## src/rtl/seq_divider_param.sv

```systemverilog
// seq_divider_param: multi-cycle restoring integer divider, one quotient bit per clock.
//
// Parameters
//   WIDTH      operand/result width in bits (>= 2)
//   SIGNED_EN  1: signed_op_i honoured; 0: always unsigned
//
// Ports
//   clk            rising-edge clock
//   reset          asynchronous, active-high reset
//   start_i        request, accepted only while idle
//   signed_op_i    two's-complement operation, sampled with start_i
//   dividend_i     numerator, sampled with start_i
//   divisor_i      denominator, sampled with start_i
//   busy_o         high whenever the unit is not idle
//   done_o         one-cycle pulse, results valid
//   quotient_o     result quotient (held until the next accepted start)
//   remainder_o    result remainder (held until the next accepted start)
//   div_by_zero_o  divisor was zero (valid with done_o)
module seq_divider_param #(
  parameter int unsigned WIDTH     = 32,
  parameter bit          SIGNED_EN = 1'b1
) (
  input  logic             clk,
  input  logic             reset,
  input  logic             start_i,
  input  logic             signed_op_i,
  input  logic [WIDTH-1:0] dividend_i,
  input  logic [WIDTH-1:0] divisor_i,
  output logic             busy_o,
  output logic             done_o,
  output logic [WIDTH-1:0] quotient_o,
  output logic [WIDTH-1:0] remainder_o,
  output logic             div_by_zero_o
);

  localparam int unsigned CntW = $clog2(WIDTH);
  localparam logic [WIDTH-1:0] One = WIDTH'(1);

  typedef enum logic [1:0] {StIdle, StCalc, StFixup, StDone} state_e;

  state_e state_q, state_d;

  logic [WIDTH-1:0] rem_q, rem_d;        // partial remainder
  logic [WIDTH-1:0] quo_q, quo_d;        // dividend shifts out the top, quotient bits enter the bottom
  logic [WIDTH-1:0] dvs_q, dvs_d;        // divisor magnitude
  logic [CntW-1:0]  cnt_q, cnt_d;
  logic             neg_quo_q, neg_quo_d;
  logic             neg_rem_q, neg_rem_d;
  logic [WIDTH-1:0] quot_out_q, quot_out_d;
  logic [WIDTH-1:0] rem_out_q, rem_out_d;
  logic             dbz_q, dbz_d;

  logic             accept;
  logic             divisor_zero;
  logic             eff_signed;
  logic             dvd_neg, dvs_neg;
  logic [WIDTH-1:0] dvd_mag, dvs_mag;
  logic [WIDTH:0]   partial, diff;
  logic             fits;

  assign accept       = (state_q == StIdle) && start_i;
  assign divisor_zero = (divisor_i == '0);
  assign eff_signed   = SIGNED_EN && signed_op_i;
  assign dvd_neg      = eff_signed && dividend_i[WIDTH-1];
  assign dvs_neg      = eff_signed && divisor_i[WIDTH-1];
  // Most-negative value maps onto itself, which is its correct unsigned magnitude.
  assign dvd_mag      = dvd_neg ? (~dividend_i + One) : dividend_i;
  assign dvs_mag      = dvs_neg ? (~divisor_i + One) : divisor_i;

  // Trial subtraction is one bit wider so the borrow shows up in the MSB.
  assign partial = {rem_q, quo_q[WIDTH-1]};
  assign diff    = partial - {1'b0, dvs_q};
  assign fits    = ~diff[WIDTH];

  // State register
  always_ff @(posedge clk or posedge reset) begin
    if (reset) begin
      state_q <= StIdle;
    end else begin
      state_q <= state_d;
    end
  end

  // Next-state logic
  always_comb begin
    state_d = state_q;
    case (state_q)
      StIdle:  if (start_i) state_d = divisor_zero ? StDone : StCalc;
      StCalc:  if (cnt_q == '0) state_d = StFixup;
      StFixup: state_d = StDone;
      StDone:  state_d = StIdle;
      default: state_d = StIdle;
    endcase
  end

  // FSM outputs
  always_comb begin
    busy_o = (state_q != StIdle);
    done_o = (state_q == StDone);
  end

  // Datapath next-state
  always_comb begin
    rem_d      = rem_q;
    quo_d      = quo_q;
    dvs_d      = dvs_q;
    cnt_d      = cnt_q;
    neg_quo_d  = neg_quo_q;
    neg_rem_d  = neg_rem_q;
    quot_out_d = quot_out_q;
    rem_out_d  = rem_out_q;
    dbz_d      = dbz_q;

    case (state_q)
      StIdle: begin
        if (accept) begin
          if (divisor_zero) begin
            quot_out_d = '1;
            rem_out_d  = dividend_i;
            dbz_d      = 1'b1;
          end else begin
            rem_d      = '0;
            quo_d      = dvd_mag;
            dvs_d      = dvs_mag;
            cnt_d      = CntW'(WIDTH - 1);
            neg_quo_d  = dvd_neg ^ dvs_neg;
            neg_rem_d  = dvd_neg;
            quot_out_d = '0;
            rem_out_d  = '0;
            dbz_d      = 1'b0;
          end
        end
      end
      StCalc: begin
        rem_d = fits ? diff[WIDTH-1:0] : partial[WIDTH-1:0];
        quo_d = {quo_q[WIDTH-2:0], fits};
        cnt_d = cnt_q - CntW'(1);
      end
      StFixup: begin
        quot_out_d = neg_quo_q ? (~quo_q + One) : quo_q;
        rem_out_d  = neg_rem_q ? (~rem_q + One) : rem_q;
      end
      default: ;
    endcase
  end

  // Datapath registers
  always_ff @(posedge clk or posedge reset) begin
    if (reset) begin
      rem_q      <= '0;
      quo_q      <= '0;
      dvs_q      <= '0;
      cnt_q      <= '0;
      neg_quo_q  <= 1'b0;
      neg_rem_q  <= 1'b0;
      quot_out_q <= '0;
      rem_out_q  <= '0;
      dbz_q      <= 1'b0;
    end else begin
      rem_q      <= rem_d;
      quo_q      <= quo_d;
      dvs_q      <= dvs_d;
      cnt_q      <= cnt_d;
      neg_quo_q  <= neg_quo_d;
      neg_rem_q  <= neg_rem_d;
      quot_out_q <= quot_out_d;
      rem_out_q  <= rem_out_d;
      dbz_q      <= dbz_d;
    end
  end

  assign quotient_o    = quot_out_q;
  assign remainder_o   = rem_out_q;
  assign div_by_zero_o = dbz_q;

endmodule

```

## config.mk

```make
export PLATFORM = asap7
export DESIGN_NAME = seq_divider_param
export DESIGN_NICKNAME = d
export VERILOG_FILES = /design/src/rtl/seq_divider_param.sv
export SDC_FILE = /design/constraint.sdc
export NUM_CORES = 1
export LEC_CHECK = 0
export BUFFER_PORTS_ARGS = -buffer_cell BUFx2_ASAP7_75t_R
export CORE_ASPECT_RATIO = 2
export CORE_MARGIN = 1
export CORE_UTILIZATION = 45
export CORNER = BC
export CTS_CLUSTER_DIAMETER = 20
export DETAILED_ROUTE_END_ITERATION = 16
export GPL_TIMING_DRIVEN = 0
export PLACE_DENSITY_LB_ADDON = 0.12
export REMOVE_ABC_BUFFERS = 1
export SLEW_MARGIN = 10
export SYNTH_ARGS = -nofsm -noshare
export SYNTH_HDL_FRONTEND = slang
export SYNTH_SLANG_ARGS = --single-unit
```

## constraint.sdc

```tcl
# times in ps, capacitances in fF
create_clock -name clk -period 500 [get_ports clk]
set_input_delay 25 -clock clk [delete_from_list [all_inputs] [get_ports clk]]
set_output_delay 25 -clock clk [all_outputs]
set_load 1 [all_outputs]
```

==> key figures, run 1 <==
STA
  – Slew @ Worst Pin: between 200 and 250 ps
  – Hold Fails Final Rpt: 2
  – Fmax: 2340 MHz
  – Setup TNS: 0 ps
  – Clock Skew: about 5.6 ps
  – Rel. slew slack: 32.7%
  – Unrepaired setup endpoints after global routing: no
  – Fin crit share: 85.6%
  – Max Transition Viols Final: 0
  – Final-report setup violation count: 0
  – Min Tclk post-route: 428 ps
  – Hold slack: -0.347 ps

Pwr
  – Logic pwr share: between 50% and 60%
  – Sw power: 1.58 mW
  – Pwr dens: about 18000 mW/mm^2
  – Overall Power: roughly 4.1 mW
  – Cell Int Power: 2.52 mW
  – Clk network pwr share: 14.3%
  – Reg power frac: roughly 28%
  – Sw frac: 38.5%
  – Max rail drop VDD: ~5.8 mV
  – Pleak: between 100 and 150 nW

Route
  – Antenna Nets Post-Route: 0
  – DRC viols: 0
  – Vias: about 14000
  – Vias per cell: 7.38
  – DRT iter0 DRCs: 480
  – Initial DRT Pass Iterations: 4
  – M2 WL: 1510 um
  – Wire per inst: 2.31 um
  – Wire length on M3: 2560 um
  – M4 WL: about 290 um
  – Total routed wirelength: 4490 um

Clock tree
  – CTS tree: done
  – Maximum root-to-sink buffer count: 2
  – Number of gates resized after cts: 0
  – H-tree Lvls: 4
  – Clk root buf: BUFx8
  – Clk sinks: 170
  – Clock transition at the registers of the reported paths: 11 ps
  – CTS Buf Count: 17
  – Worst-skew pair later-pin latency: ~62 ps

Die
  – Die W: about 17 um
  – Die Span Y: 31.3 um
  – Core Rows: 108
  – Core box area: 427 um^2
  – Initial Util: a little under half
  – # IOs: 135
  – Die area: approximately 520 um^2

Synth
  – Post-synthesis sequential area ratio: between 30% and 40%
  – Synthesized area: 194 um^2
  – Top FF cell, synth: DFFASRHQNx1
  – Yosys Warn Count: 1
  – Synth unique cells: 45
  – Synthesized area per cell: 0.138 um^2
  – Yosys reg bits: 170
  – Synthesized instance count: 1401
  – Async set-reset flop share out of synthesis: 100%

Critical path
  – Crit-path max cell delay: approximately 85 ps
  – Worst path required time: 543 ps
  – Crit path max fanout: 58
  – CP Cell Sequence: BUFx2 -> BUFx2 -> OR5x1 -> OR5x1 -> OR5x1 -> OR4x1 -> NAND2x2 -> AO21x2 -> AO32x1 -> AO31x2
  – Most numerous cell on the critical path: OR5x1
  – Critical path arrival: 471 ps
  – Top delay family on crit path: simple AND/OR/NAND/NOR gates
  – Crit path capture type: flip-flop
  – WS Path Type: primary input to flip-flop
  – Crit start category: primary input
  – CP bufs+invs: 2
  – Critical path's slowest cell: AO21x2

Status
  – Failing checks: negative hold slack
  – Status: finished with violations

Cells and area
  – Commonest non-fill, non-tap cells in the layout: BUFx2, DFFASRHQNx1, TIEHIx1
  – Commonest non-fill, non-tap cell in the layout: BUFx2
  – Final nets: 1782
  – Final Util: 52.7%
  – Syn-to-layout area delta: 16.1%
  – Antenna Cells: 0
  – Share of layout cells above drive strength 1: a little over two fifths

GRT
  – Largest net degree at the start of global routing: 69
  – Overflow after GRT: 0
  – First-pass GRT wire length: 6920 um
  – Vias in the first global route: approximately 13000
  – Total track usage: 10.4%

Job
  – Max_cap viols: 0

Hold path
  – Hold Crit Class: primary input to asynchronous set/reset pin

Placement
  – GPL Wtd Cong: between 0.6 and 0.7
  – Dpl hpwl: 3390 um
  – Port Buf Inserts: ~130
worst min-delay path, delay by kind of cell:
kind     cells  cell delay [ps]
buf+inv      4               61
synth_stat cells (5+ instances only):
cell	instances	area, um^2
AO22x1	10	1.31
MAJx2	15	1.97
AOI22x1	14	2.04
OA211x2	34	3.97
AND3x1	52	4.55
AO222x2	15	2.62
BUFx6f	5	0.729
BUFx3	5	0.437
OR5x1	5	0.583
XOR2x2	37	5.93
AOI21x1	18	2.10
DFFASRHQNx1	170	64.4
NOR2x1	20	1.75
AND4x1	13	1.33
OR2x2	26	2.27
AND2x2	81	7.09
AO31x2	5	1.17
AOI211x1	7	1.22
INVx1	135	5.90
AND5x1	11	1.28
INVx2	5	0.292
OR3x1	51	4.46
NAND2x1	69	6.04
OAI21x1	36	4.20
OA21x2	118	12.0
OR4x1	14	1.43
XNOR2x2	138	22.1
BUFx2	83	6.05
AO221x1	54	7.87
AO32x1	34	3.97
AO21x1	94	8.22
area by class of cell:
| class | count | area, um^2 |
|---|---|---|
| fill | 2387 | 202 |
| sequential | 170 | 64.4 |
| timing repair buffer | 219 | 17.2 |
| clock buffer | 18 | 5.54 |
| clock inverter | 14 | 2.17 |
| multi-input combinational | 995 | 116 |
| inverter | 140 | 6.23 |
| tie | 170 | 7.44 |
| tap | 216 | 6.30 |
flip-flops by register name, indices dropped and copies added (netlist names), 2 cells and up:
register,count
state_q,2
remainder_o,32
dvs_q,32
quo_q,32
quotient_o,32
cnt_q,5
rem_q,32
metrics by stage:
step | hold WS, ps | cells | setup slack [ps] | instance area, um^2
floorplan | 29.0 | 1475 | 35.1 | 194
global placement | 39.3 | 1825 | -93.0 | 210
detailed placement | 39.5 | 1830 | 26.9 | 211
CTS | 0.0104 | 1942 | 76.5 | 225
global route | 0.914 | 1942 | 58.9 | 225
finish | -0.347 | 1942 | 71.8 | 225
path summary, 6_finish.rpt:
check | slack [ps] | start | to | cells after the start
setup / recovery | 72 | divisor_i[3] | rem_q[27] | 10
hold / removal | -0.3 | reset | quotient_o[2] | 4
setup reg to reg | 82 | quo_q[31] | rem_q[2] | 11
hold reg to reg | 39 | quotient_o[29] | quotient_o[29] | 1
max in group asynchronous | 383 | reset | rem_q[23] | 6
min in group clk | 4 | divisor_i[27] | dvs_q[27] | 5
power groups by stage:
stage / Combinational [mW] / Clock, mW / Sequential (mW)
floorplan: 2.01 / 0 / 1.13
global placement: 2.31 / 0 / 1.18
detailed placement: 2.32 / 0 / 1.17
CTS: 2.35 / 0.595 / 1.16
global route: 2.44 / 0.611 / 1.18
finish: 2.35 / 0.587 / 1.16
metal layers:
layer / up-vias / share of wire (%) / track usage (%)
M1: 5409 / - / -
M2: 8173 / 34 / 20.5
M3: 656 / 57 / 24.8
M4: 91 / 6.4 / 1.81
M5: 0 / 2.9 / 2.84
M6: 0 / 0 / 0
M7: - / 0 / 0
cell families (layout without fill, tap and decap cells):
group,count (synthesis),in the layout,share of synthesized area (%)
AND/OR/NAND/NOR,350,350,16.5
flip-flops,170,170,33.3
buffers and inverters,235,391,7.04
other,1,170,0.0226
adder cells (fa/ha/maj),16,16,1.12
AO/OA/AOI/OAI,453,453,27.5
XOR/XNOR,176,176,14.6
repair_timing:
item | CTS | global route
setup buffers | 0 | 0
hold buffers | 80 | 0
hold endpoints to repair | 122 | 0
(Power assumes the default switching activity.)
==> inputs of run 2 (changes only) <==
--- a/config.mk
+++ b/config.mk
@@ -5,6 +5,7 @@
 export SDC_FILE = /design/constraint.sdc
 export NUM_CORES = 1
 export LEC_CHECK = 0
+export ABC_AREA = 1
 export BUFFER_PORTS_ARGS = -buffer_cell BUFx2_ASAP7_75t_R
 export CORE_ASPECT_RATIO = 2
 export CORE_MARGIN = 1
==> key figures, run 2 <==
STA
  – Unrepaired setup endpoints after global routing: no
  – Hold slack: 2.90 ps
  – Final-report setup violation count: 0
  – Hold Fails Final Rpt: 0
  – Rel. slew slack: 34.9%
  – Fin crit share: 97.9%
  – Setup TNS: 0 ps
  – Slew @ Worst Pin: 208 ps
  – Fmax: a little over 2000 MHz
  – Clock Skew: 6.60 ps
  – Max Transition Viols Final: 0
  – Min Tclk post-route: 489 ps

Route
  – M4 WL: between 400 and 500 um
  – Antenna Nets Post-Route: 0
  – Initial DRT Pass Iterations: 5
  – M2 WL: roughly 2200 um
  – Wire per inst: between 2 and 2.5 um
  – DRC viols: 0
  – Vias per cell: slightly below 7
  – Wire length on M3: 2700 um
  – DRT iter0 DRCs: 203
  – Vias: between 15000 and 20000
  – Total routed wirelength: 5370 um

Die
  – Die area: 591 um^2
  – Die Span Y: 33.4 um
  – Die W: 17.7 um
  – Core Rows: 116
  – Initial Util: 45.2%
  – Core box area: 490 um^2
  – # IOs: approximately 140

GRT
  – Total track usage: between 10% and 20%
  – First-pass GRT wire length: 8210 um
  – Vias in the first global route: 15000
  – Largest net degree at the start of global routing: 52
  – Overflow after GRT: 0

Pwr
  – Max rail drop VDD: about 6.6 mV
  – Pwr dens: 21300 mW/mm^2
  – Sw power: 2.63 mW
  – Cell Int Power: 2.92 mW
  – Pleak: 141 nW
  – Reg power frac: 22.3%
  – Overall Power: 5.55 mW
  – Logic pwr share: ~67%
  – Sw frac: a little under half
  – Clk network pwr share: 10.9%

Synth
  – Synthesized area: 222 um^2
  – Synth top cells by count: INVx1, NOR2x1, NAND2x1
  – Most common cell in the synthesized netlist: INVx1
  – Synth top area cells: DFFASRHQNx1, NOR2x1, OAI21x1
  – Top-area cell type share of the netlist area: 29.0%
  – Synthesized instance count: 1827
  – Async set-reset flop share out of synthesis: 100%
  – Post-synthesis sequential area ratio: between 20 and 30%
  – Yosys reg bits: 170
  – Yosys top cell by area: DFFASRHQNx1
  – Synthesized area per cell: between 0.1 and 0.15 um^2
  – Top FF cell, synth: DFFASRHQNx1
  – Yosys Warn Count: 1
  – Synth unique cells: 40

Placement
  – GPL Wtd Cong: 0.579
  – Dpl hpwl: roughly 4000 um
  – Placed Area: roughly 240 um^2
  – Port Buf Inserts: 134
  – Placed insts: 2296

Cells and area
  – Fin cells: 2440
  – # fillers: 2800
  – Final nets: 2264
  – Final Cell Area: about 260 um^2
  – Commonest non-fill, non-tap cells in the layout: INVx1, BUFx2, NOR2x1
  – Syn-to-layout area delta: 17.3%
  – Share of layout cells above drive strength 1: 27.6%
  – Antenna Cells: 0
  – Commonest non-fill, non-tap cell in the layout: INVx1

Critical path
  – Crit path max fanout: 39
  – Most numerous cell on the critical path: NOR2x2
  – CP Cell Sequence: NOR2x2 -> INVx3 -> AO21x1 -> OA21x2 -> AND2x2 -> INVx4 -> BUFx16f -> NOR2x2 -> AOI22x1
  – Crit path capture type: flip-flop
  – CP bufs+invs: 3
  – Critical path arrival: 538 ps
  – Worst path required time: 548 ps
  – Crit-path max cell delay: 63 ps
  – Critical path's slowest cell: DFFASRHQNx1
  – WS Path Type: flip-flop to flip-flop
  – Crit start category: flip-flop
  – Top delay family on crit path: simple AND/OR/NAND/NOR gates
  – Critical path depth: 9
  – FF-to-FF path depth: 9

Clock tree
  – Clock transition at the registers of the reported paths: ~15 ps
  – Clk root buf: BUFx8
  – Clk sinks: 170
  – CTS tree: done
  – CTS Buf Count: 17
  – H-tree Lvls: 4
  – Worst-skew pair later-pin latency: between 60 and 70 ps
  – Maximum root-to-sink buffer count: 2

Hold path
  – Hold Crit Class: primary input to flip-flop
  – WHS Path Cells: 4

Job
  – Max_cap viols: 0

Status
  – Status: complete, no violations
==> run 2: metal layers <==
layer  vias up  GRT usage (%)  part of all wire (%)
M5           0           1.84                   1.3
M2        9329           26.0                    40
M7           -              0                     0
M4          59           2.45                   8.0
M6           0              0                     0
M3         753           22.9                    50
M1        6466              -                     -
==> run 2: per-stage QoR <==
stage | setup slack (ps) | util [%]
detailed placement | -114 | 49.7
floorplan | -255 | -
finish | 10.6 | 53.1
CTS | 24.6 | 53.1
global placement | -444 | 48.8
global route | 1.09 | 53.1
==> run 2: timing repair <==
item,4_1_cts,5_1_grt
endpoints found under the hold margin,176,0
hold buffers,109,0
setup buffers,2,0
gates resized for setup,4,0
setup endpoints to repair,96,0
==> run 2: layout make-up <==
type / count / area (um^2) / area share (%)
Inverter: 277 / 12.3 / 4.73
Tie cell: 170 / 7.44 / 2.86
Clock buffer: 17 / 5.31 / 2.04
Clock inverter: 15 / 3.09 / 1.19
Timing Repair Buffer: 258 / 21.9 / 8.42
Tap cell: 232 / 6.77 / 2.60
Sequential cell: 170 / 64.4 / 24.8
Multi-Input combinational cell: 1301 / 139 / 53.4
==> run 2: worst register-to-register path: stages, from the launching register on <==
cell and delay, ps:
DFFASRHQNx1 63, NOR2x2 48, INVx3 58, AO21x1 40
OA21x2 19, AND2x2 56, INVx4 57, BUFx16f 33
NOR2x2 72, AOI22x1 29
==> run 2: worst paths after layout <==
kind                               startpoint              to  slack [ps]
min in group asynchronous               reset       dvs_q[10]          14
max in group asynchronous               reset  quotient_o[10]         359
worst min register to register       cnt_q[3]        cnt_q[3]          38
worst max register to register     state_q[0]   quotient_o[2]          11
worst min-delay path            dividend_i[5]  remainder_o[5]           3
worst max-delay path               state_q[0]   quotient_o[2]          11
==> run 2: cells by family (layout without fill, tap and decap cells) <==
group / count (synthesis) / after routing / share of synthesized area [%]
AOI/OAI and AO/OA: 533 / 533 / 26.9
adders and majority gates: 7 / 7 / 0.447
buffers and inverters: 356 / 567 / 8.40
xor gates and xnor gates: 120 / 120 / 8.68
other: 1 / 170 / 0.0197
and+or+nand+nor: 640 / 641 / 26.6
DFF: 170 / 170 / 29.0
==> run 2: power groups by stage <==
| stage | Combinational, mW | Sequential [mW] | Clock (mW) |
|---|---|---|---|
| after floorplan | 3.23 | 1.20 | 0 |
| after global placement | 3.74 | 1.27 | 0 |
| after detailed placement | 3.66 | 1.26 | 0 |
| after CTS | 3.72 | 1.24 | 0.613 |
| after global routing | 3.88 | 1.26 | 0.629 |
| final | 3.71 | 1.24 | 0.605 |
